This design was run with modified .lib files in place of the original ASAP7 PDK's. Gate delays, capacitances and power were changed (see the excerpt below), so these are not the results of the original ASAP7. The PDK's .lef, .gds and wire RC files are unchanged.

==> src/rtl/bc_rx_deserializer.sv <==
// bc_rx_deserializer
// Receives 16-bit breadcrumb words from the Arduino serial link and hands them
// to Avoidance over a valid/ready handshake.
// Frame: start(0), 16 data bits LSB first, [even parity], stop(1).
// Optional feature: define BC_RX_PARITY_EN to expect and check a parity bit.
module bc_rx_deserializer #(
  parameter int CLKS_PER_BIT = 868
) (
  input  logic        clk,
  input  logic        rst,
  input  logic        serial_in,
  input  logic        avoid_rdy,
  output logic [15:0] bc_out,
  output logic        bc_valid,
  output logic        framing_err,
  output logic        parity_err,
  output logic        overrun
);

  localparam int CNT_W = $clog2(CLKS_PER_BIT);
  localparam logic [CNT_W-1:0] FULL_M1 = CNT_W'(CLKS_PER_BIT - 1);
  localparam logic [CNT_W-1:0] HALF_M1 = CNT_W'(CLKS_PER_BIT / 2 - 1);

  typedef enum logic [2:0] {
    S_IDLE,
    S_START,
    S_DATA,
    S_PARITY,
    S_STOP,
    S_WAIT_IDLE
  } state_t;

  state_t            state;
  state_t            state_nxt;
  logic              sync_p0;
  logic              sync_p1;
  logic              rx_s;
  logic [CNT_W-1:0]  baud_cnt;
  logic [3:0]        bit_idx;
  logic [15:0]       shift_reg;
  logic              half_hit;
  logic              full_hit;
  logic              shift_en;
  logic              stop_en;
  logic              par_bad;
  logic              commit_req;
  logic              ferr_evt;
  logic              cnt_clr;
`ifdef BC_RX_PARITY_EN
  logic              par_bit;
  logic              par_en;
  logic              perr_evt;
`endif

  assign rx_s     = sync_p1;
  assign half_hit = (baud_cnt == HALF_M1);
  assign full_hit = (baud_cnt == FULL_M1);

  // Two-flop synchronizer; idles high so reset never looks like a start bit
  always_ff @(posedge clk or negedge rst) begin
    if (!rst) begin
      sync_p0 <= 1'b1;
      sync_p1 <= 1'b1;
    end else begin
      sync_p0 <= serial_in;
      sync_p1 <= sync_p0;
    end
  end

  // FSM state register
  always_ff @(posedge clk or negedge rst) begin
    if (!rst) state <= S_IDLE;
    else      state <= state_nxt;
  end

  // FSM next-state logic
  always_comb begin
    state_nxt = state;
    case (state)
      S_IDLE:      if (!rx_s) state_nxt = S_START;
      S_START:     if (half_hit) state_nxt = rx_s ? S_IDLE : S_DATA;
      S_DATA: begin
        if (full_hit && (bit_idx == 4'd15)) begin
`ifdef BC_RX_PARITY_EN
          state_nxt = S_PARITY;
`else
          state_nxt = S_STOP;
`endif
        end
      end
      S_PARITY:    if (full_hit) state_nxt = S_STOP;
      S_STOP:      if (full_hit) state_nxt = rx_s ? S_IDLE : S_WAIT_IDLE;
      S_WAIT_IDLE: if (rx_s) state_nxt = S_IDLE;
      default:     state_nxt = S_IDLE;
    endcase
  end

  // FSM output strobes: sample enables, frame verdicts, counter clear
  always_comb begin
    shift_en   = (state == S_DATA) && full_hit;
    stop_en    = (state == S_STOP) && full_hit;
`ifdef BC_RX_PARITY_EN
    par_en     = (state == S_PARITY) && full_hit;
    par_bad    = ^{shift_reg, par_bit};
    perr_evt   = stop_en && rx_s && par_bad;
`else
    par_bad    = 1'b0;
`endif
    commit_req = stop_en && rx_s && !par_bad;
    ferr_evt   = stop_en && !rx_s;
    // Counters restart on every state entry and after each data bit sample;
    // they are held at zero while waiting for the line.
    cnt_clr    = (state_nxt != state) || shift_en ||
                 (state == S_IDLE) || (state == S_WAIT_IDLE);
  end

  // Baud and bit-index counters
  always_ff @(posedge clk or negedge rst) begin
    if (!rst) begin
      baud_cnt <= '0;
      bit_idx  <= '0;
    end else begin
      baud_cnt <= cnt_clr ? '0 : baud_cnt + 1'b1;
      if (state_nxt != state) bit_idx <= '0;
      else if (shift_en)      bit_idx <= bit_idx + 1'b1;
    end
  end

  // Data capture: each sampled bit lands at its own index, so no reset needed
  always_ff @(posedge clk) begin
    if (shift_en) shift_reg[bit_idx] <= rx_s;
`ifdef BC_RX_PARITY_EN
    if (par_en) par_bit <= rx_s;
`endif
  end

  // Output word, valid flag and one-cycle status pulses
  always_ff @(posedge clk or negedge rst) begin
    if (!rst) begin
      bc_out      <= 16'h0000;
      bc_valid    <= 1'b0;
      framing_err <= 1'b0;
      overrun     <= 1'b0;
`ifdef BC_RX_PARITY_EN
      parity_err  <= 1'b0;
`endif
    end else begin
      framing_err <= ferr_evt;
      overrun     <= 1'b0;
`ifdef BC_RX_PARITY_EN
      parity_err  <= perr_evt;
`endif
      if (commit_req) begin
        // A word consumed in this same cycle frees the slot for the new one
        if (!bc_valid || avoid_rdy) begin
          bc_out   <= shift_reg;
          bc_valid <= 1'b1;
        end else begin
          overrun  <= 1'b1;
        end
      end else if (bc_valid && avoid_rdy) begin
        bc_valid <= 1'b0;
      end
    end
  end

`ifndef BC_RX_PARITY_EN
  assign parity_err = 1'b0;
`endif

endmodule

==> config.mk <==
export PLATFORM = asap7
export DESIGN_NAME = bc_rx_deserializer
export DESIGN_NICKNAME = d
export VERILOG_FILES = /design/src/rtl/bc_rx_deserializer.sv
export SDC_FILE = /design/constraint.sdc
export NUM_CORES = 1
export LEC_CHECK = 0
export ABC_AREA = 1
export BC_NLDM_LIB_FILES = /design/modified/asap7sc7p5t_AO_RVT_FF_nldm_211120.lib /design/modified/asap7sc7p5t_INVBUF_RVT_FF_nldm_220122.lib /design/modified/asap7sc7p5t_OA_RVT_FF_nldm_211120.lib /design/modified/asap7sc7p5t_SIMPLE_RVT_FF_nldm_211120.lib /design/modified/asap7sc7p5t_SEQ_RVT_FF_nldm_220123.lib
export BUFFER_PORTS_ARGS = -buffer_cell BUFx2_ASAP7_75t_R
export CORE_AREA = 2.5 2.5 12.1 9.9
export CORNER = BC
export CTS_CLUSTER_DIAMETER = 20
export DETAILED_ROUTE_END_ITERATION = 16
export DIE_AREA = 0 0 14.6 12.4
export PLACE_DENSITY_LB_ADDON = 0.12
export SYNTH_ARGS = -nofsm -noshare
export SYNTH_HDL_FRONTEND = slang
export SYNTH_SLANG_ARGS = --single-unit
==> constraint.sdc <==
# times in ps, capacitances in fF
create_clock -name clk -period 400 [get_ports clk]
set_input_delay 40 -clock clk [delete_from_list [all_inputs] [get_ports clk]]
set_output_delay 40 -clock clk [all_outputs]
set_load 1 [all_outputs]
==> asap7_excerpts/config.mk <==
# Some lines of asap7/config.mk
# The design's config.mk overrides what is set with ?=.
export DONT_USE_CELLS          = *x1p*_ASAP7* *xp*_ASAP7*
export DONT_USE_CELLS          += SDF* ICG*
export MIN_ROUTING_LAYER       ?= M2
export MIN_CLK_ROUTING_LAYER   ?= M4
export MAX_ROUTING_LAYER       ?= M7
==> asap7_excerpts/tech.lef <==
# Some lines of asap7/lef/asap7_tech_1x_201209.lef
LAYER M2
  TYPE ROUTING ;
  DIRECTION HORIZONTAL ;
  WIDTH 0.018 ;
  PITCH 0.045 0.036 ;
END M2
LAYER M3
  TYPE ROUTING ;
  DIRECTION VERTICAL ;
  PITCH 0.036 ;
  WIDTH 0.018 ;
END M3
LAYER M4
  TYPE ROUTING ;
  DIRECTION HORIZONTAL ;
  PITCH 0.048 ;
  WIDTH 0.024 ;
END M4
LAYER M5
  TYPE ROUTING ;
  DIRECTION VERTICAL ;
  PITCH 0.048 ;
  WIDTH 0.024 ;
END M5
LAYER M6
  TYPE ROUTING ;
  DIRECTION HORIZONTAL ;
  PITCH 0.064 ;
  WIDTH 0.032 ;
END M6
LAYER M7
  TYPE ROUTING ;
  DIRECTION VERTICAL ;
  PITCH 0.064 ;
  WIDTH 0.032 ;
  TYPE ROUTING ;
  DIRECTION VERTICAL ;
END M7
# Some lines of asap7/lef/asap7sc7p5t_28_R_1x_220121a.lef
SITE asap7sc7p5t
  CLASS CORE ;
  SIZE 0.054 BY 0.270 ;
END asap7sc7p5t
==> asap7_excerpts/setRC.tcl <==
# Some lines of asap7/setRC.tcl
# Resistance in kohm and capacitance in fF, per um of wire. Final timing uses extracted values instead.
set_layer_rc -layer M2 -resistance 4.62311E-02 -capacitance 1.84542E-01
set_layer_rc -layer M3 -resistance 3.63251E-02 -capacitance 1.53955E-01
set_layer_rc -layer M4 -resistance 2.03083E-02 -capacitance 1.89434E-01
set_layer_rc -layer M5 -resistance 1.93005E-02 -capacitance 1.71593E-01
set_layer_rc -layer M6 -resistance 1.18619E-02 -capacitance 1.76146E-01
set_layer_rc -layer M7 -resistance 1.25311E-02 -capacitance 1.47030E-01
set_wire_rc -signal -resistance 3.23151E-02 -capacitance 1.73323E-01
set_wire_rc -clock -resistance 5.13971E-02 -capacitance 1.44549E-01
==> asap7_excerpts/modified/cells.lib <==
/* modified .lib (not the original values) */
/* An excerpt, not the whole library; the values are the modified ones that the flow read. Cells:
   for some kinds of gate, the type with the most total area after synthesis of run 1. Some cells of
   the worst setup path after layout of run 1 are included. Some of that path's arcs have their
   delay table, with only the index points near the path's slews and loads. The other tables are
   samples, cut to their first index points. All files have the units and conditions of the first.
   Everything else is left out. */
/* /design/modified/asap7sc7p5t_AO_RVT_FF_nldm_211120.lib (modified) */
library (asap7sc7p5t_AO_RVT_FF_nldm_211120) {
  delay_model : table_lookup;
  capacitive_load_unit (1,ff);
  leakage_power_unit : "1pW";
  time_unit : "1ps";
  voltage_unit : "1V";
  nom_voltage : 0.77;
  lu_table_template (delay_template_7x7_x1) {
    variable_1 : input_net_transition;
    variable_2 : total_output_net_capacitance;
  }
  power_lut_template (power_template_7x7_x1) {
    variable_1 : input_transition_time;
    variable_2 : total_output_net_capacitance;
  }
  cell (AO21x1_ASAP7_75t_R) {
    area : 0.08748;
    leakage_power () {
      value : 72.9934;
    }
    pin (Y) {
      direction : output;
      function : "(A1 * A2) + (B)";
      max_capacitance : 46.08;
      timing () {
        related_pin : "A2";
        timing_sense : positive_unate;
        timing_type : combinational;
        cell_rise (delay_template_7x7_x1) {
          index_1 ("10, 20, 40");
          index_2 ("0.72, 1.44");
          values ( \
            "8.53926, 9.94499", \
            "9.88485, 11.325", \
            "11.5585, 12.9904" \
          );
        }
      }
      internal_power () {
        related_pin : "B";
        when : "(!A1 * !A2)";
        rise_power (power_template_7x7_x1) {
          index_1 ("5, 10");
          index_2 ("0.72, 1.44, 2.88");
          values ( \
            "0.0996504, 0.104338, 0.108404", \
            "0.0948656, 0.0987232, 0.102931" \
          );
        }
      }
    }
    pin (A1) {
      direction : input;
      capacitance : 0.663409;
      rise_capacitance : 0.663409;
      fall_capacitance : 0.654409;
    }
    pin (A2) {
      direction : input;
      capacitance : 0.678565;
      rise_capacitance : 0.678565;
      fall_capacitance : 0.678381;
    }
    pin (B) {
      direction : input;
      capacitance : 0.678875;
      rise_capacitance : 0.670695;
      fall_capacitance : 0.678875;
    }
  }
}
/* /design/modified/asap7sc7p5t_INVBUF_RVT_FF_nldm_220122.lib (modified) */
library (asap7sc7p5t_INVBUF_RVT_FF_nldm_211120) {
  lu_table_template (delay_template_7x7_x1) {
    variable_1 : input_net_transition;
    variable_2 : total_output_net_capacitance;
  }
  cell (BUFx2_ASAP7_75t_R) {
    area : 0.0729;
    leakage_power () {
      value : 73.9318;
    }
    pin (Y) {
      direction : output;
      function : "A";
      max_capacitance : 92.16;
      timing () {
        related_pin : "A";
        timing_sense : positive_unate;
        timing_type : combinational;
        cell_rise (delay_template_7x7_x1) {
          index_1 ("5, 10");
          index_2 ("1.44, 2.88, 5.76");
          values ( \
            "8.21312, 9.69331, 12.318", \
            "9.2, 10.6764, 13.3027" \
          );
        }
      }
    }
    pin (A) {
      direction : input;
      capacitance : 0.738614;
      rise_capacitance : 0.738614;
      fall_capacitance : 0.738184;
    }
  }
  cell (INVx1_ASAP7_75t_R) {
    area : 0.04374;
    leakage_power () {
      value : 27.7238;
    }
    pin (Y) {
      direction : output;
      function : "!A";
      max_capacitance : 46.08;
    }
    pin (A) {
      direction : input;
      capacitance : 0.772599;
      rise_capacitance : 0.772556;
      fall_capacitance : 0.772599;
    }
  }
  cell (INVx2_ASAP7_75t_R) {
    area : 0.05832;
    pin (Y) {
      direction : output;
      function : "!A";
      max_capacitance : 92.16;
      timing () {
        related_pin : "A";
        timing_sense : negative_unate;
        timing_type : combinational;
        cell_rise (delay_template_7x7_x1) {
          index_1 ("80, 160");
          index_2 ("5.76, 11.52");
          values ( \
            "25.3055, 36.3632", \
            "34.3418, 49.292" \
          );
        }
      }
    }
    pin (A) {
      direction : input;
      capacitance : 1.49211;
      rise_capacitance : 1.49102;
      fall_capacitance : 1.49211;
    }
  }
}
/* /design/modified/asap7sc7p5t_OA_RVT_FF_nldm_211120.lib (modified) */
library (asap7sc7p5t_OA_RVT_FF_nldm_211120) {
  lu_table_template (delay_template_7x7_x1) {
    variable_1 : input_net_transition;
    variable_2 : total_output_net_capacitance;
  }
  cell (OA21x2_ASAP7_75t_R) {
    area : 0.10206;
    leakage_power () {
      value : 174.038;
    }
    pin (Y) {
      direction : output;
      function : "(A1 * B) + (A2 * B)";
      max_capacitance : 92.16;
      timing () {
        related_pin : "A1";
        timing_sense : positive_unate;
        timing_type : combinational;
        cell_rise (delay_template_7x7_x1) {
          index_1 ("5, 10");
          index_2 ("1.44, 2.88");
          values ( \
            "11.6773, 13.5666", \
            "12.7684, 14.6582" \
          );
        }
      }
    }
    pin (A1) {
      direction : input;
      capacitance : 0.544154;
      rise_capacitance : 0.536906;
      fall_capacitance : 0.544154;
    }
    pin (A2) {
      direction : input;
      capacitance : 0.570671;
      rise_capacitance : 0.570671;
      fall_capacitance : 0.57061;
    }
    pin (B) {
      direction : input;
      capacitance : 0.559962;
      rise_capacitance : 0.559962;
      fall_capacitance : 0.553742;
    }
  }
}
/* /design/modified/asap7sc7p5t_SIMPLE_RVT_FF_nldm_211120.lib (modified) */
library (asap7sc7p5t_SIMPLE_RVT_FF_nldm_250407) {
  lu_table_template (delay_template_7x7) {
    variable_1 : input_net_transition;
    variable_2 : total_output_net_capacitance;
  }
  power_lut_template (power_template_7x7) {
    variable_1 : input_transition_time;
    variable_2 : total_output_net_capacitance;
  }
  cell (AND2x2_ASAP7_75t_R) {
    area : 0.08748;
    cell_leakage_power : 95.959;
    leakage_power () {
      value : 95.959;
    }
    pin (Y) {
      direction : output;
      function : "(A * B)";
      max_capacitance : 92.16;
    }
    pin (A) {
      direction : input;
      capacitance : 0.565527;
      rise_capacitance : 0.565527;
      fall_capacitance : 0.554236;
    }
    pin (B) {
      direction : input;
      capacitance : 0.577011;
      rise_capacitance : 0.576139;
      fall_capacitance : 0.577011;
    }
  }
  cell (AND3x1_ASAP7_75t_R) {
    area : 0.08748;
    pin (Y) {
      direction : output;
      function : "(A * B * C)";
      max_capacitance : 46.08;
      timing () {
        related_pin : "B";
        timing_sense : positive_unate;
        timing_type : combinational;
        cell_rise (delay_template_7x7) {
          index_1 ("5, 10");
          index_2 ("2.88, 5.76, 11.52, 23.04");
          values ( \
            "13.819, 18.4584, 27.3018, 44.8216", \
            "14.366, 19.0072, 27.8536, 45.3687" \
          );
        }
      }
    }
    pin (A) {
      direction : input;
      capacitance : 0.653322;
      rise_capacitance : 0.652422;
      fall_capacitance : 0.653322;
    }
    pin (B) {
      direction : input;
      capacitance : 0.612447;
      rise_capacitance : 0.612447;
      fall_capacitance : 0.601276;
    }
    pin (C) {
      direction : input;
      capacitance : 0.645417;
      rise_capacitance : 0.645417;
      fall_capacitance : 0.633478;
    }
  }
  cell (NAND2x1_ASAP7_75t_R) {
    area : 0.08748;
    cell_leakage_power : 83.9762;
    leakage_power () {
      value : 83.9762;
    }
    pin (Y) {
      direction : output;
      function : "(!A) + (!B)";
      max_capacitance : 46.08;
      timing () {
        related_pin : "A";
        timing_sense : negative_unate;
        timing_type : combinational;
        cell_rise (delay_template_7x7) {
          index_1 ("5, 10");
          index_2 ("0.72, 1.44");
          values ( \
            "6.35905, 8.0009", \
            "7.70306, 9.35472" \
          );
        }
      }
      internal_power () {
        related_pin : "B";
        rise_power (power_template_7x7) {
          index_1 ("5, 10, 20");
          index_2 ("0.72, 1.44");
          values ( \
            "0.183884, 0.201045", \
            "0.167713, 0.182602", \
            "0.161996, 0.170903" \
          );
        }
      }
    }
    pin (A) {
      direction : input;
      capacitance : 0.949502;
      rise_capacitance : 0.949502;
      fall_capacitance : 0.919873;
    }
    pin (B) {
      direction : input;
      capacitance : 0.950884;
      rise_capacitance : 0.949467;
      fall_capacitance : 0.950884;
    }
  }
  cell (NOR2x1_ASAP7_75t_R) {
    area : 0.08748;
    cell_leakage_power : 35.7809;
    leakage_power () {
      value : 35.7809;
    }
    pin (Y) {
      direction : output;
      function : "(!A * !B)";
      max_capacitance : 46.08;
    }
    pin (A) {
      direction : input;
      capacitance : 1.08944;
      rise_capacitance : 1.05275;
      fall_capacitance : 1.08944;
    }
    pin (B) {
      direction : input;
      capacitance : 1.10419;
      rise_capacitance : 1.10419;
      fall_capacitance : 1.10223;
    }
  }
  cell (NOR2x2_ASAP7_75t_R) {
    area : 0.1458;
    pin (Y) {
      direction : output;
      function : "(!A * !B)";
      max_capacitance : 92.16;
      timing () {
        related_pin : "B";
        timing_sense : negative_unate;
        timing_type : combinational;
        cell_rise (delay_template_7x7) {
          index_1 ("10, 20, 40");
          index_2 ("2.88, 5.76, 11.52");
          values ( \
            "8.04679, 11.2594, 17.5608", \
            "10.112, 13.8936, 20.2272", \
            "12.8073, 17.7576, 25.4626" \
          );
        }
      }
    }
    pin (A) {
      direction : input;
      capacitance : 2.10831;
      rise_capacitance : 2.03878;
      fall_capacitance : 2.10831;
    }
    pin (B) {
      direction : input;
      capacitance : 2.22658;
      rise_capacitance : 2.22658;
      fall_capacitance : 2.22236;
    }
  }
  cell (TIEHIx1_ASAP7_75t_R) {
    area : 0.04374;
    cell_leakage_power : 1.25403;
    leakage_power () {
      value : 1.25403;
    }
    pin (H) {
      direction : output;
      function : "1";
    }
  }
  cell (XOR2x2_ASAP7_75t_R) {
    area : 0.16038;
    cell_leakage_power : 135.639;
    leakage_power () {
      value : 135.639;
    }
    pin (Y) {
      direction : output;
      function : "(A * !B) + (!A * B)";
      max_capacitance : 92.16;
      timing () {
        related_pin : "A";
        timing_sense : non_unate;
        timing_type : combinational;
        cell_rise (delay_template_7x7) {
          index_1 ("5, 10");
          index_2 ("1.44, 2.88");
          values ( \
            "14.0825, 15.6586", \
            "14.9771, 16.5557" \
          );
        }
      }
    }
    pin (A) {
      direction : input;
      capacitance : 1.20495;
      rise_capacitance : 1.11165;
      fall_capacitance : 1.20495;
    }
    pin (B) {
      direction : input;
      capacitance : 1.30891;
      rise_capacitance : 1.30891;
      fall_capacitance : 1.30099;
    }
  }
}
/* /design/modified/asap7sc7p5t_SEQ_RVT_FF_nldm_220123.lib (modified) */
library (asap7sc7p5t_SEQ_RVT_FF_nldm_220123) {
  lu_table_template (delay_template_7x7) {
    variable_1 : input_net_transition;
    variable_2 : total_output_net_capacitance;
  }
  power_lut_template (passive_power_template_7x1) {
    variable_1 : input_transition_time;
  }
  cell (DFFASRHQNx1_ASAP7_75t_R) {
    area : 0.37908;
    leakage_power () {
      value : 303.167;
    }
    pin (QN) {
      direction : output;
      function : "IQN";
      max_capacitance : 46.08;
      timing () {
        related_pin : "CLK";
        timing_sense : non_unate;
        timing_type : rising_edge;
        cell_fall (delay_template_7x7) {
          index_1 ("20, 40");
          index_2 ("2.88, 5.76");
          values ( \
            "29.1265, 34.6161", \
            "31.4849, 36.979" \
          );
        }
      }
    }
    pin (CLK) {
      direction : input;
      capacitance : 0.452837;
      rise_capacitance : 0.452837;
      fall_capacitance : 0.452662;
      internal_power () {
        when : "(!D * !RESETN * !SETN * !QN)";
        rise_power (passive_power_template_7x1) {
          index_1 ("5, 10, 20");
          values ( \
            "0.20739, 0.204389, 0.201483" \
          );
        }
      }
    }
    pin (D) {
      direction : input;
      capacitance : 0.561086;
      rise_capacitance : 0.561086;
      fall_capacitance : 0.55846;
    }
    pin (RESETN) {
      direction : input;
      capacitance : 0.722618;
      rise_capacitance : 0.722618;
      fall_capacitance : 0.720273;
    }
    pin (SETN) {
      direction : input;
      capacitance : 1.04801;
      rise_capacitance : 1.0459;
      fall_capacitance : 1.04801;
    }
    ff (IQN,IQNN) {
      clear : "!SETN";
      clocked_on : "CLK";
      next_state : "!D";
      preset : "!RESETN";
    }
  }
}
The following results are with the modified .lib, not the original.
* Use of the excerpt's cells after synthesis of run 1
** Cells by type
- DFFASRHQNx1 :: count 38, area of all instances 14.405 sq um
- AO21x1 :: count 33, area of all instances 2.887 sq um
- NAND2x1 :: count 31, area of all instances 2.712 sq um
- AND2x2 :: count 26, area of all instances 2.274 sq um
- INVx1 :: count 47, area of all instances 2.056 sq um
- AND3x1 :: count 22, area of all instances 1.925 sq um
- OA21x2 :: count 17, area of all instances 1.735 sq um
- NOR2x1 :: count 16, area of all instances 1.400 sq um
- XOR2x2 :: count 8, area of all instances 1.283 sq um
- BUFx2 :: count 5, area of all instances 0.364 sq um
- NOR2x2 :: count 1, area of all instances 0.146 sq um
- INVx2 :: count 1, area of all instances 0.058 sq um
- TIEHIx1 :: count 1, area of all instances 0.044 sq um
- types not in the excerpt (12) :: count 50, area of all instances 8.602 sq um
- total :: count 296, area of all instances 39.891 sq um

* Worst setup path after layout of run 1, arc by arc
With extracted wires. A load is pins plus wire; the timer also models wire resistance, so a delay can differ from the table's value at that load.
** Start of the path
- Path type :: reg2reg
- Launch clock arrival :: 28.0 ps
** Arcs
- DFFASRHQNx1 :: pins CLK -> QN, edges rise -> fall, wire delay to the input 0.0 ps, input transition 22.7 ps, fanout 4, load capacitance 5.36 fF, cell delay 34.0 ps
- NOR2x2 :: pins B -> Y, edges fall -> rise, wire delay to the input 0.3 ps, input transition 23.1 ps, fanout 4, load capacitance 3.80 fF, cell delay 11.7 ps
- AND2x4 :: pins A -> Y, edges rise -> rise, wire delay to the input 0.3 ps, input transition 15.6 ps, fanout 4, load capacitance 3.67 fF, cell delay 9.7 ps
- AND3x1 :: pins B -> Y, edges rise -> rise, wire delay to the input 0.2 ps, input transition 5.7 ps, fanout 8, load capacitance 6.85 fF, cell delay 19.7 ps
- AND4x1 :: pins A -> Y, edges rise -> rise, wire delay to the input 1.1 ps, input transition 27.1 ps, fanout 3, load capacitance 2.77 fF, cell delay 18.2 ps
- OAI21x1 :: pins B -> Y, edges rise -> fall, wire delay to the input 0.1 ps, input transition 13.6 ps, fanout 24, load capacitance 21.64 fF, cell delay 33.2 ps
- INVx2 :: pins A -> Y, edges fall -> rise, wire delay to the input 2.6 ps, input transition 81.8 ps, fanout 9, load capacitance 6.96 fF, cell delay 27.5 ps
- AO21x1 :: pins A2 -> Y, edges rise -> rise, wire delay to the input 0.9 ps, input transition 36.0 ps, fanout 1, load capacitance 0.64 fF, cell delay 11.0 ps
** End of the path
- Arrival time :: 198.3 ps
- Data required time :: 418.7 ps
- Setup slack :: 220.4 ps

The following results are with the modified .lib, not the original.
==> impl_metrics.prom, run 1 <==
# TYPE chip_impl_metric gauge
chip_impl_metric{name="fin_crit",unit="ps"} 180
chip_impl_metric{name="netSwitchingFraction",unit=""} 0.340
chip_impl_metric{name="timing.fmax",unit="GHz"} 5.57
chip_impl_info{name="synth.top_cells.by_area",value="DFFASRHQNx1_ASAP7_75t_R, DFFHQNx1_ASAP7_75t_R, AO21x1_ASAP7_75t_R"} 1
chip_impl_metric{name="antenna_cells_inserted",unit=""} 0
chip_impl_info{name="clk_tree_root_cell",value="BUFx2_ASAP7_75t_R"} 1
chip_impl_metric{name="clkSinkCount",unit=""} 54
chip_impl_metric{name="cp_required",unit="ps"} 419
chip_impl_metric{name="pre_cts_slack",unit="ps"} 224
chip_impl_metric{name="power_report.internal_total",unit="µW"} 130
chip_impl_metric{name="drt_iter0_drc",unit=""} 76
chip_impl_metric{name="cts.repair_timing.setup_buffer_count",unit=""} 0
chip_impl_metric{name="initial_utilization",unit=""} 0.595
chip_impl_metric{name="cts-root-to-sink-buffers",unit=""} 2
chip_impl_metric{name="netlist.area_leader.share",unit=""} 0.361
chip_impl_metric{name="ios",unit=""} 24
chip_impl_metric{name="weighted_congestion_reported_at_the_end_of_routability_driven_placement",unit=""} 0.530
chip_impl_metric{name="layout_setup_ws",unit="ps"} 220
chip_impl_metric{name="die_height",unit="µm"} 12.4
chip_impl_metric{name="power.share.clock",unit=""} 0.510
chip_impl_metric{name="path_clk_slew",unit="ps"} 23
chip_impl_metric{name="cts_hold_repair.buffers",unit=""} 0
chip_impl_metric{name="total_length_of_routed_wires",unit="µm"} 648
chip_impl_metric{name="ant_nets",unit=""} 0
chip_impl_metric{name="area_growth",unit="%"} 12.5
chip_impl_metric{name="r2r_setup_slack",unit="ps"} 220
chip_impl_metric{name="worst-slew-pin-transition",unit="ps"} 107
chip_impl_metric{name="worst-path-max-fanout",unit=""} 24
chip_impl_metric{name="netlist_area",unit="µm²"} 39.9
chip_impl_metric{name="vdd_drop_max",unit="mV"} 1.52
chip_impl_metric{name="finalHoldViolations",unit=""} 0
chip_impl_metric{name="via_count",unit=""} 2512
chip_impl_metric{name="seq_power_share",unit=""} 0.451
chip_impl_metric{name="slew_headroom",unit=""} 0.664
chip_impl_info{name="grt_setup_unrepaired",value="false"} 1
chip_impl_metric{name="sequential_share_of_the_synthesized_area",unit=""} 0.478
chip_impl_info{name="startpoint_type",value="flop"} 1
chip_impl_metric{name="drtPass1Iterations",unit=""} 3
chip_impl_metric{name="avgRoutedWirePerCell",unit="µm"} 1.59
chip_impl_metric{name="design_power_total",unit="µW"} 197
chip_impl_info{name="criticalPathCategory",value="flop to flop"} 1
chip_impl_metric{name="min_period_over_period",unit=""} 0.449
chip_impl_info{name="clock_tree_from_tritoncts",value="done"} 1
chip_impl_metric{name="worst_ep_arrival_time",unit="ps"} 198
chip_impl_info{name="crit_path_end_kind",value="flop"} 1
chip_impl_metric{name="grt_overflow",unit=""} 0
chip_impl_metric{name="synth_cell_types",unit=""} 25
chip_impl_metric{name="maxCapViolCount",unit=""} 0
chip_impl_metric{name="finalCoreUtilization",unit=""} 0.669
chip_impl_metric{name="synthesis.area_per_instance",unit="µm²"} 0.135
chip_impl_metric{name="synthesis.instances",unit=""} 296
chip_impl_metric{name="leakage",unit="µW"} 0.0296
chip_impl_metric{name="drive_above_1_share",unit=""} 0.244
chip_impl_metric{name="detail_route.vias_per_cell",unit=""} 6.16
chip_impl_metric{name="count_of_final_max_slew_check_failures",unit=""} 0
chip_impl_metric{name="switching_power",unit="µW"} 67.0
chip_impl_metric{name="grt.total_usage",unit=""} 0.0453
chip_impl_metric{name="setup_violations",unit=""} 0
chip_impl_metric{name="placeableCoreArea",unit="µm²"} 67.1
chip_impl_metric{name="design.final.nets",unit=""} 359
chip_impl_metric{name="yosys_register_bits",unit=""} 54
chip_impl_metric{name="p_per_area",unit="nW/µm²"} 4380
chip_impl_info{name="outcome",value="completed"} 1
chip_impl_metric{name="horizontal_extent_of_the_die",unit="µm"} 14.6
chip_impl_metric{name="htree_num_levels",unit=""} 2
chip_impl_metric{name="cts_resized",unit=""} 0
chip_impl_metric{name="core.rowCount",unit=""} 26
chip_impl_metric{name="numPortBuffers",unit=""} 22
chip_impl_metric{name="finalClockSkew",unit="ps"} 3.95
chip_impl_metric{name="drc_errors",unit=""} 0
chip_impl_metric{name="synthesis.yosys.warnings",unit=""} 1
chip_impl_info{name="synth_area_leader_cell",value="DFFASRHQNx1_ASAP7_75t_R"} 1
chip_impl_metric{name="setup_total_negative_slack",unit="ps"} 0
chip_impl_metric{name="detailed_place_hpwl",unit="µm"} 502
chip_impl_metric{name="cts_inserted_buffers",unit=""} 5
chip_impl_metric{name="total_die_area",unit="µm²"} 181
chip_impl_info{name="timing.hold.worst.class",value="input port to flop"} 1
chip_impl_metric{name="grt_pass1_wl",unit="mm"} 1.09
chip_impl_metric{name="grt_max_degree",unit=""} 39
chip_impl_metric{name="via_count_of_the_first_global_routing_pass",unit=""} 2305
chip_impl_metric{name="worstSkewPairLatency",unit="ps"} 28
chip_impl_metric{name="p_comb_frac",unit=""} 0.039
worst max-delay path: stages (launching register included):
cell and delay (ps):
DFFASRHQNx1_ASAP7_75t_R 34, NOR2x2_ASAP7_75t_R 12, AND2x4_ASAP7_75t_R 10, AND3x1_ASAP7_75t_R 20
AND4x1_ASAP7_75t_R 18, OAI21x1_ASAP7_75t_R 33, INVx2_ASAP7_75t_R 27, AO21x1_ASAP7_75t_R 11
layout make-up:
| cell class | count | area [µm²] |
|---|---|---|
| clock buffer | 8 | 0.787 |
| fill | 397 | 22.2 |
| inverter | 48 | 2.11 |
| multi-input combinational | 185 | 18.1 |
| sequential | 54 | 19.1 |
| tap | 52 | 1.52 |
| tie | 39 | 1.71 |
| timing repair buffer | 22 | 1.60 |
placed cells by master (no fill, tap or decap), drive strengths merged:
cell type	Yosys	layout
AND2	27	27
AND3	22	22
AND4	14	14
AO21	33	33
AO221	1	1
AO31	1	1
AOI21	6	6
BUF	7	30
DFFASRHQN	38	38
DFFHQN	16	16
INV	48	48
NAND2	31	31
NAND3	2	2
NOR2	17	17
OA21	17	17
OA211	1	1
OAI21	4	4
TIEHI	1	38
TIELO	1	1
XNOR2	1	1
XOR2	8	8
final timing paths:
| kind | startpoint | cells after the start | endpoint |
|---|---|---|---|
| max reg2reg | baud_cnt[0] | 7 | bc_out[6] |
| min | serial_in | 1 | sync_p0 |
| min in group asynchronous | rst | 1 | baud_cnt[9] |
| max in group asynchronous | rst | 1 | sync_p0 |
| min reg2reg | sync_p0 | 1 | rx_s |
| max | baud_cnt[0] | 7 | bc_out[6] |
metal layers:
layer / global-route usage / share of wire / routed length (µm) / vias to the layer above
M1: - / - / - / 1028
M3: 0.0815 / 0.44 / 288 / 118
M2: 0.114 / 0.45 / 289 / 1349
M5: 0.00950 / 0.015 / 10 / 0
M6: 0 / 0 / 0 / 0
M7: 0 / 0 / 0 / -
M4: 0.0155 / 0.091 / 59 / 17
Yosys cell counts:
cell	number
DFFHQNx1_ASAP7_75t_R	16
BUFx2_ASAP7_75t_R	5
OA21x2_ASAP7_75t_R	17
INVx1_ASAP7_75t_R	47
AND2x4_ASAP7_75t_R	1
AND2x2_ASAP7_75t_R	26
NAND2x1_ASAP7_75t_R	31
BUFx3_ASAP7_75t_R	2
AND3x1_ASAP7_75t_R	22
OA211x2_ASAP7_75t_R	1
AOI21x1_ASAP7_75t_R	6
NOR2x2_ASAP7_75t_R	1
AND4x1_ASAP7_75t_R	14
AO31x2_ASAP7_75t_R	1
TIEHIx1_ASAP7_75t_R	1
XOR2x2_ASAP7_75t_R	8
INVx2_ASAP7_75t_R	1
XNOR2x2_ASAP7_75t_R	1
DFFASRHQNx1_ASAP7_75t_R	38
TIELOx1_ASAP7_75t_R	1
AO221x1_ASAP7_75t_R	1
AO21x1_ASAP7_75t_R	33
OAI21x1_ASAP7_75t_R	4
NOR2x1_ASAP7_75t_R	16
NAND3x1_ASAP7_75t_R	2
power by group through the flow:
stage | Clock, µW | Combinational, µW | Sequential [µW]
global placement | 0 | 7.63 | 91.8
finish | 100 | 7.71 | 88.6
detailed placement | 0 | 7.65 | 91.8
CTS | 102 | 7.67 | 88.7
floorplan | 0 | 4.55 | 91.8
global route | 106 | 8.59 | 88.6
per-stage QoR:
step | hold slack (ps) | std cells | area, µm²
floorplan | 18.5 | 333 | 41.5
CTS | 9.94 | 408 | 44.9
finish | 10.4 | 408 | 44.9
detailed placement | 20.9 | 400 | 44.1
global placement | 20.4 | 400 | 44.1
global route | 8.67 | 408 | 44.9
cells by family after synthesis:
| family | after synthesis | share of synthesized area |
|---|---|---|
| xor gates and xnor gates | 9 | 0.0362 |
| other | 2 | 0.00219 |
| DFF | 54 | 0.478 |
| buffers and inverters | 55 | 0.0665 |
| AOI/OAI and AO/OA | 63 | 0.158 |
| and+or+nand+nor | 113 | 0.260 |
(Power assumes the default switching activity.)
==> inputs of run 2 (changes only) <==
--- a/config.mk
+++ b/config.mk
@@ -5,14 +5,14 @@
 export SDC_FILE = /design/constraint.sdc
 export NUM_CORES = 1
 export LEC_CHECK = 0
-export ABC_AREA = 1
+export ABC_AREA = 0
 export BC_NLDM_LIB_FILES = /design/modified/asap7sc7p5t_AO_RVT_FF_nldm_211120.lib /design/modified/asap7sc7p5t_INVBUF_RVT_FF_nldm_220122.lib /design/modified/asap7sc7p5t_OA_RVT_FF_nldm_211120.lib /design/modified/asap7sc7p5t_SIMPLE_RVT_FF_nldm_211120.lib /design/modified/asap7sc7p5t_SEQ_RVT_FF_nldm_220123.lib
 export BUFFER_PORTS_ARGS = -buffer_cell BUFx2_ASAP7_75t_R
-export CORE_AREA = 2.5 2.5 12.1 9.9
+export CORE_AREA = 2.5 2.5 12.2 10
 export CORNER = BC
 export CTS_CLUSTER_DIAMETER = 20
 export DETAILED_ROUTE_END_ITERATION = 16
-export DIE_AREA = 0 0 14.6 12.4
+export DIE_AREA = 0 0 14.7 12.5
 export PLACE_DENSITY_LB_ADDON = 0.12
 export SYNTH_ARGS = -nofsm -noshare
 export SYNTH_HDL_FRONTEND = slang
==> constraint.sdc (replaced) <==
# times in ps, capacitances in fF
create_clock -name clk -period 170 [get_ports clk]
set_input_delay 17 -clock clk [delete_from_list [all_inputs] [get_ports clk]]
set_output_delay 17 -clock clk [all_outputs]
set_load 1 [all_outputs]
The following results are with the modified .lib, not the original.
==> run 2 against run 1 <==
Effect of this change:
- the run now ends with hold timing unresolved
- clock power grew 89%
- synthesized cell count fell by 2.7%
- design area grew 2.5%
- global-route usage grew 0.65 points
- worst hold slack lost 11 ps
- first-iteration DRC count fell by 3.9%
- highest routed layer unchanged
==> impl_metrics.prom, run 2 <==
# TYPE chip_impl_metric gauge
chip_impl_info{name="outcome",value="complete, but fails checks"} 1
chip_impl_info{name="violated_checks",value="hold timing"} 1
chip_impl_metric{name="avgRoutedWirePerCell",unit="µm"} 1.89
chip_impl_info{name="synth_top_flop_cell",value="DFFASRHQNx1_ASAP7_75t_R"} 1
chip_impl_metric{name="setup_total_negative_slack",unit="ps"} 0
chip_impl_metric{name="leakage",unit="µW"} 0.0320
chip_impl_metric{name="worstSkewPairLatency",unit="ps"} 28
chip_impl_metric{name="initial_utilization",unit=""} 0.589
chip_impl_metric{name="finalClockSkew",unit="ps"} 3.34
chip_impl_metric{name="ios",unit=""} 24
chip_impl_metric{name="cp_required",unit="ps"} 189
chip_impl_metric{name="grt_pass1_wl",unit="mm"} 1.24
chip_impl_metric{name="antenna_cells_inserted",unit=""} 0
chip_impl_metric{name="synth_cell_types",unit=""} 39
chip_impl_info{name="criticalPathCategory",value="flop to flop"} 1
chip_impl_metric{name="design.final.nets",unit=""} 351
chip_impl_metric{name="synth_async_sr_flop_share",unit=""} 0.704
chip_impl_metric{name="grt.total_usage",unit=""} 0.0518
chip_impl_metric{name="sequential_share_of_the_synthesized_area",unit=""} 0.462
chip_impl_metric{name="area_growth",unit="%"} 11.4
chip_impl_metric{name="slew_headroom",unit=""} 0.729
chip_impl_metric{name="min_period_over_period",unit=""} 0.864
chip_impl_metric{name="drtPass1Iterations",unit=""} 3
chip_impl_metric{name="via_count",unit=""} 2774
chip_impl_metric{name="switching_power",unit="µW"} 166
chip_impl_metric{name="cts_inserted_buffers",unit=""} 5
chip_impl_metric{name="p_comb_frac",unit=""} 0.043
chip_impl_metric{name="detailed_place_hpwl",unit="µm"} 553
chip_impl_metric{name="finalHoldViolations",unit=""} 1
chip_impl_metric{name="worst_ep_arrival_time",unit="ps"} 166
chip_impl_metric{name="cts-root-to-sink-buffers",unit=""} 2
chip_impl_metric{name="drc_errors",unit=""} 0
chip_impl_metric{name="count_of_final_max_slew_check_failures",unit=""} 0
chip_impl_metric{name="detail_route.vias_per_cell",unit=""} 6.90
chip_impl_metric{name="synthesis.area_per_instance",unit="µm²"} 0.143
chip_impl_metric{name="worst-slew-pin-transition",unit="ps"} 86.9
chip_impl_metric{name="fin_crit",unit="ps"} 147
chip_impl_metric{name="seq_power_share",unit=""} 0.533
chip_impl_metric{name="numPortBuffers",unit=""} 22
chip_impl_info{name="crit_path_end_kind",value="flop"} 1
chip_impl_metric{name="horizontal_extent_of_the_die",unit="µm"} 14.7
chip_impl_metric{name="setup_violations",unit=""} 0
chip_impl_info{name="most-common-layout-cells",value="DFFASRHQNx1_ASAP7_75t_R, TIEHIx1_ASAP7_75t_R, INVx1_ASAP7_75t_R"} 1
chip_impl_info{name="timing.hold.worst.class",value="input port to asynchronous set/reset pin"} 1
chip_impl_info{name="synth.top_cells.by_area",value="DFFASRHQNx1_ASAP7_75t_R, DFFHQNx1_ASAP7_75t_R, AND2x2_ASAP7_75t_R"} 1
chip_impl_metric{name="core.rowCount",unit=""} 27
chip_impl_metric{name="netlist.area_leader.share",unit=""} 0.349
chip_impl_metric{name="ant_nets",unit=""} 0
chip_impl_metric{name="p_per_area",unit="nW/µm²"} 9700
chip_impl_metric{name="power.share.clock",unit=""} 0.425
chip_impl_metric{name="via_count_of_the_first_global_routing_pass",unit=""} 2513
chip_impl_info{name="startpoint_type",value="flop"} 1
chip_impl_metric{name="synthesis.instances",unit=""} 288
chip_impl_info{name="most_frequent_cells_after_synthesis",value="DFFASRHQNx1_ASAP7_75t_R, INVx1_ASAP7_75t_R, AND2x2_ASAP7_75t_R"} 1
chip_impl_metric{name="path_clk_slew",unit="ps"} 24
chip_impl_metric{name="htree_num_levels",unit=""} 2
chip_impl_metric{name="drive_above_1_share",unit=""} 0.287
chip_impl_info{name="clock_tree_from_tritoncts",value="done"} 1
chip_impl_info{name="grt_setup_unrepaired",value="false"} 1
chip_impl_metric{name="vdd_drop_max",unit="mV"} 3.38
chip_impl_info{name="clk_tree_root_cell",value="BUFx2_ASAP7_75t_R"} 1
chip_impl_metric{name="grt_overflow",unit=""} 0
chip_impl_metric{name="final.hold.worst_slack",unit="ps"} -0.270
chip_impl_metric{name="netSwitchingFraction",unit=""} 0.372
chip_impl_metric{name="worst-path-max-fanout",unit=""} 12
chip_impl_metric{name="weighted_congestion_reported_at_the_end_of_routability_driven_placement",unit=""} 0.556
chip_impl_info{name="most_frequently_used_cell_type_in_the_post_synthesis_netlist",value="DFFASRHQNx1_ASAP7_75t_R"} 1
chip_impl_metric{name="total_length_of_routed_wires",unit="µm"} 760
chip_impl_metric{name="clkSinkCount",unit=""} 54
chip_impl_metric{name="placeableCoreArea",unit="µm²"} 70.1
chip_impl_info{name="synth_area_leader_cell",value="DFFASRHQNx1_ASAP7_75t_R"} 1
chip_impl_metric{name="maxCapViolCount",unit=""} 0
chip_impl_metric{name="timing.fmax",unit="GHz"} 6.81
chip_impl_metric{name="yosys_register_bits",unit=""} 54
chip_impl_metric{name="netlist_area",unit="µm²"} 41.3
chip_impl_metric{name="die_height",unit="µm"} 12.5
chip_impl_metric{name="synthesis.yosys.warnings",unit=""} 1
chip_impl_metric{name="grt_max_degree",unit=""} 39
chip_impl_metric{name="power_report.internal_total",unit="µW"} 280
chip_impl_metric{name="total_die_area",unit="µm²"} 184
chip_impl_metric{name="drt_iter0_drc",unit=""} 73
## run 2: cell types whose count changed after synthesis, moves of 7 or more
cell,previous run,this run
AND3x1_ASAP7_75t_R,22,15
AND5x1_ASAP7_75t_R,0,7
AO21x1_ASAP7_75t_R,33,5
AOI21x1_ASAP7_75t_R,6,21
INVx1_ASAP7_75t_R,47,34
NAND2x1_ASAP7_75t_R,31,9
OR3x1_ASAP7_75t_R,0,17
XNOR2x2_ASAP7_75t_R,1,8
## run 2: metrics by stage
stage | std cells | util | worst slack [ps] | cell area, µm² | power (µW)
2_1_floorplan | 325 | - | 36.9 | 42.9 | 256
3_3_place_gp | 392 | 0.647 | 30.5 | 45.3 | 264
3_5_place_dp | 392 | 0.647 | 29.1 | 45.3 | 264
4_1_cts | 402 | 0.657 | 26.2 | 46.0 | 446
5_1_grt | 402 | 0.657 | 18.6 | 46.0 | 461
6_report | 402 | 0.657 | 23.2 | 46.0 | 446
## run 2: logic make-up after synthesis
kind of cell           count (synthesis)  synth area share
flip-flops                            54             0.462
AND/OR/NAND/NOR                      125             0.294
other                                  2           0.00212
buffers and inverters                 47            0.0625
AO/OA/AOI/OAI                         48             0.132
XOR/XNOR                              12            0.0473
## run 2: path summary, 6_finish.rpt
check                              end  depth (start not counted)  slack, ps          start
max                        baud_cnt[8]                          6         23       state[1]
min                         bc_out[10]                          1       -0.3            rst
max reg2reg                baud_cnt[8]                          6         23       state[1]
min reg2reg                 bc_out[14]                          1         18  shift_reg[14]
max in group asynchronous      sync_p0                          1        134            rst
min in group clk               sync_p0                          3          2      serial_in
## run 2: what timing repair did
action                    in CTS  in global routing
hold buffers                   2                  0
gates resized for setup        0                  0
setup buffers                  0                  0
hold endpoints to repair       1                  0
## run 2: cell type report
class	count	area [µm²]
clock inverters	3	0.175
well taps	54	1.57
flip-flops and latches	54	19.1
repair buffers	26	1.92
inverters	36	1.63
clock buffers	5	0.365
multi-input cells	185	19.6
fillers	373	24.1
tie cells	39	1.71
## run 2: power by group through the flow
stage / clock [µW] / combinational [µW] / sequential [µW]
floorplan: 0 / 11.2 / 245
global placement: 0 / 17.7 / 246
detailed placement: 0 / 17.8 / 246
CTS: 189 / 18.8 / 238
global route: 202 / 21.0 / 238
finish: 189 / 19.0 / 238
## run 2: critical path: stages, from the launching register on
cell                     delay [ps]
DFFASRHQNx1_ASAP7_75t_R          36
INVx2_ASAP7_75t_R                13
NOR2x1_ASAP7_75t_R               12
AND5x1_ASAP7_75t_R               15
OR3x1_ASAP7_75t_R                18
AOI22x1_ASAP7_75t_R              20
AND5x1_ASAP7_75t_R               19
## run 2: per-layer routing
layer	GRT usage	wire, µm	up-vias	part of all wire
M7	0	0	-	0
M6	0	0	0	0
M5	0.0113	17	0	0.022
M4	0.0182	91	18	0.12
M3	0.0924	340	170	0.45
M2	0.130	310	1539	0.41
M1	-	-	1047	-
==> inputs of run 3 (changes only) <==
--- a/config.mk
+++ b/config.mk
@@ -13,7 +13,9 @@
 export CTS_CLUSTER_DIAMETER = 20
 export DETAILED_ROUTE_END_ITERATION = 16
 export DIE_AREA = 0 0 14.7 12.5
+export MAX_ROUTING_LAYER = M5
 export PLACE_DENSITY_LB_ADDON = 0.12
+export RECOVER_POWER = 50
 export SYNTH_ARGS = -nofsm -noshare
 export SYNTH_HDL_FRONTEND = slang
 export SYNTH_SLANG_ARGS = --single-unit
The following results are with the modified .lib, not the original.
==> run 3 against run 2 <==
Effect of this change:
- the run now ends clean
- clock skew decreased by 0.29 ps
- total power rose by 1.0%
- combinational power is essentially flat
- sequential power about the same
- critical path type unchanged
- largest power group unchanged
- highest routed layer unchanged
==> impl_metrics.prom, run 3 (same netlist as run 2, synthesis figures left out) <==
# TYPE chip_impl_metric gauge
chip_impl_info{name="clk_tree_root_cell",value="BUFx2_ASAP7_75t_R"} 1
chip_impl_metric{name="ant_nets",unit=""} 0
chip_impl_metric{name="finalClockSkew",unit="ps"} 3.06
chip_impl_info{name="timing.hold.worst.class",value="input port to asynchronous set/reset pin"} 1
chip_impl_metric{name="detailroute.wirelength.m4",unit="µm"} 92
chip_impl_metric{name="drt_iter0_drc",unit=""} 48
chip_impl_metric{name="worst-path-max-fanout",unit=""} 16
chip_impl_metric{name="drive_above_1_share",unit=""} 0.293
chip_impl_metric{name="layout_setup_ws",unit="ps"} 23.5
chip_impl_metric{name="pre_cts_slack",unit="ps"} 27.6
chip_impl_metric{name="path_clk_slew",unit="ps"} 21
chip_impl_info{name="regToRegEndpoint",value="bc_out[0]"} 1
chip_impl_metric{name="via_count_of_the_first_global_routing_pass",unit=""} 2405
chip_impl_metric{name="cpPeakStageDelay",unit="ps"} 45
chip_impl_metric{name="p_per_area",unit="nW/µm²"} 9790
chip_impl_metric{name="worstSkewPairLatency",unit="ps"} 27
chip_impl_metric{name="fin_crit",unit="ps"} 146
chip_impl_metric{name="netSwitchingFraction",unit=""} 0.353
chip_impl_metric{name="grt_max_degree",unit=""} 39
chip_impl_info{name="startpoint_type",value="flop"} 1
chip_impl_metric{name="detailed_place_hpwl",unit="µm"} 556
chip_impl_info{name="outcome",value="completed"} 1
chip_impl_metric{name="seq_power_share",unit=""} 0.528
chip_impl_metric{name="cts_inserted_buffers",unit=""} 5
chip_impl_metric{name="antenna_cells_inserted",unit=""} 0
chip_impl_metric{name="cts.repair_timing.setup_buffer_count",unit=""} 0
chip_impl_info{name="regToRegStartpoint",value="baud_cnt[0]"} 1
chip_impl_metric{name="worst-slew-pin-transition",unit="ps"} 85.0
chip_impl_metric{name="detail_route.vias_per_cell",unit=""} 6.81
chip_impl_metric{name="finalHoldViolations",unit=""} 0
chip_impl_metric{name="clkSinkCount",unit=""} 54
chip_impl_metric{name="power_report.internal_total",unit="µW"} 291
chip_impl_metric{name="power.share.clock",unit=""} 0.430
chip_impl_metric{name="min_period_over_period",unit=""} 0.862
chip_impl_metric{name="drc_errors",unit=""} 0
chip_impl_metric{name="count_of_final_max_slew_check_failures",unit=""} 0
chip_impl_metric{name="maxCapViolCount",unit=""} 0
chip_impl_metric{name="r2r_setup_slack",unit="ps"} 24
chip_impl_metric{name="placeableCoreArea",unit="µm²"} 70.1
chip_impl_metric{name="total_length_of_routed_wires",unit="µm"} 753
chip_impl_metric{name="rr_worst_depth",unit=""} 6
chip_impl_info{name="crit_path_end_kind",value="flop"} 1
chip_impl_metric{name="horizontal_extent_of_the_die",unit="µm"} 14.7
chip_impl_metric{name="final.hold.worst_slack",unit="ps"} 2.52
chip_impl_metric{name="groute.layer.m2.usage",unit=""} 0.131
chip_impl_metric{name="total_die_area",unit="µm²"} 184
chip_impl_metric{name="initial_utilization",unit=""} 0.589
chip_impl_metric{name="design.final.nets",unit=""} 351
chip_impl_info{name="cp_cell_sequence",value="NOR2x2 > AND3x2 > NAND2x2 > OR5x1 > AND2x2 > AOI21x1"} 1
chip_impl_metric{name="grt.total_usage",unit=""} 0.0657
chip_impl_info{name="grt_setup_unrepaired",value="false"} 1
chip_impl_metric{name="core.rowCount",unit=""} 27
chip_impl_info{name="clock_tree_from_tritoncts",value="done"} 1
chip_impl_metric{name="m2Wirelength",unit="µm"} 314
chip_impl_metric{name="numPortBuffers",unit=""} 22
chip_impl_metric{name="groute.layer.m3.usage",unit=""} 0.0873
chip_impl_metric{name="vdd_drop_max",unit="mV"} 4.00
chip_impl_metric{name="slew_headroom",unit=""} 0.734
chip_impl_info{name="most-common-layout-cells",value="DFFASRHQNx1_ASAP7_75t_R, TIEHIx1_ASAP7_75t_R, INVx1_ASAP7_75t_R"} 1
chip_impl_metric{name="switching_power",unit="µW"} 159
chip_impl_metric{name="drtPass1Iterations",unit=""} 4
chip_impl_metric{name="cp_required",unit="ps"} 188
chip_impl_metric{name="grt_util_m4",unit=""} 0.0195
chip_impl_metric{name="setup_violations",unit=""} 0
chip_impl_info{name="criticalPathCategory",value="flop to flop"} 1
chip_impl_metric{name="cts-root-to-sink-buffers",unit=""} 2
chip_impl_metric{name="grt_pass1_wl",unit="mm"} 1.21
chip_impl_metric{name="area_growth",unit="%"} 11.5
chip_impl_metric{name="m3WireLength",unit="µm"} 328
chip_impl_metric{name="ios",unit=""} 24
chip_impl_metric{name="grt_overflow",unit=""} 0
chip_impl_info{name="crit_path_top_delay_cell",value="OR5x1_ASAP7_75t_R"} 1
chip_impl_metric{name="die_height",unit="µm"} 12.5
chip_impl_metric{name="via_count",unit=""} 2739
chip_impl_metric{name="leakage",unit="µW"} 0.0321
chip_impl_metric{name="worst_ep_arrival_time",unit="ps"} 165
chip_impl_metric{name="weighted_congestion_reported_at_the_end_of_routability_driven_placement",unit=""} 0.623
chip_impl_metric{name="timing.fmax",unit="GHz"} 6.83
chip_impl_metric{name="p_comb_frac",unit=""} 0.042
chip_impl_metric{name="htree_num_levels",unit=""} 2
chip_impl_metric{name="setup_total_negative_slack",unit="ps"} 0
chip_impl_metric{name="avgRoutedWirePerCell",unit="µm"} 1.87
chip_impl_info{name="top_usage_layer",value="M2"} 1
[run 3: cell count changes in the layout (fill, tap and decap cells not counted)]
cell	before	now
BUFx2_ASAP7_75t_R	29	31
INVx3_ASAP7_75t_R	0	1
INVx1_ASAP7_75t_R	36	34
INVx4_ASAP7_75t_R	2	1
[run 3: metal layers]
layer,part of all wire,up-vias
M7,0,-
M6,0,0
M5,0.023,0
M4,0.12,17
M3,0.44,160
M2,0.42,1516
M1,-,1046
[run 3: power groups by stage]
| stage | sequential [µW] | clock [µW] | combinational, µW |
|---|---|---|---|
| after detailed placement | 246 | 0 | 17.8 |
| after global placement | 246 | 0 | 17.7 |
| after floorplan | 245 | 0 | 11.2 |
| after CTS | 238 | 197 | 18.8 |
| after global routing | 238 | 208 | 20.8 |
| final | 238 | 194 | 19.1 |
[run 3: area by class of cell]
| cell class | instances | area [µm²] |
|---|---|---|
| clock buffer | 7 | 0.510 |
| clock inverter | 1 | 0.0729 |
| fill | 375 | 24.0 |
| inverter | 36 | 1.63 |
| multi-input combinational | 185 | 19.6 |
| sequential | 54 | 19.1 |
| tap | 54 | 1.57 |
| tie | 39 | 1.71 |
| timing repair buffer | 26 | 1.92 |
[run 3: critical path: cells and delay by family (launching register included)]
family,cells,cell delay (ps)
and+or+nand+nor,5,94
DFF,1,36
AOI/OAI and AO/OA,1,5
[run 3: how the worst max path moves through the flow]
stage,endpoint,startpoint
detailed placement,bc_out[13],baud_cnt[0]
finish,bc_out[0],baud_cnt[0]
global placement,baud_cnt[8],baud_cnt[1]
CTS,bc_out[7],baud_cnt[0]
global route,bc_out[14],baud_cnt[0]
floorplan,baud_cnt[9],baud_cnt[0]
[run 3: what timing repair did]
item / in CTS / in global routing
resized for setup: 0 / 0
hold buffers: 2 / 0
endpoints found under the hold margin: 1 / 0
[run 3: stage by stage]
step | std cells | total power, µW | area [µm²] | util
6_report | 402 | 451 | 46.1 | 0.657
3_5_place_dp | 392 | 264 | 45.3 | 0.647
4_1_cts | 402 | 453 | 46.1 | 0.657
5_1_grt | 402 | 467 | 46.1 | 0.657
3_3_place_gp | 392 | 264 | 45.3 | 0.647
2_1_floorplan | 325 | 256 | 42.9 | -
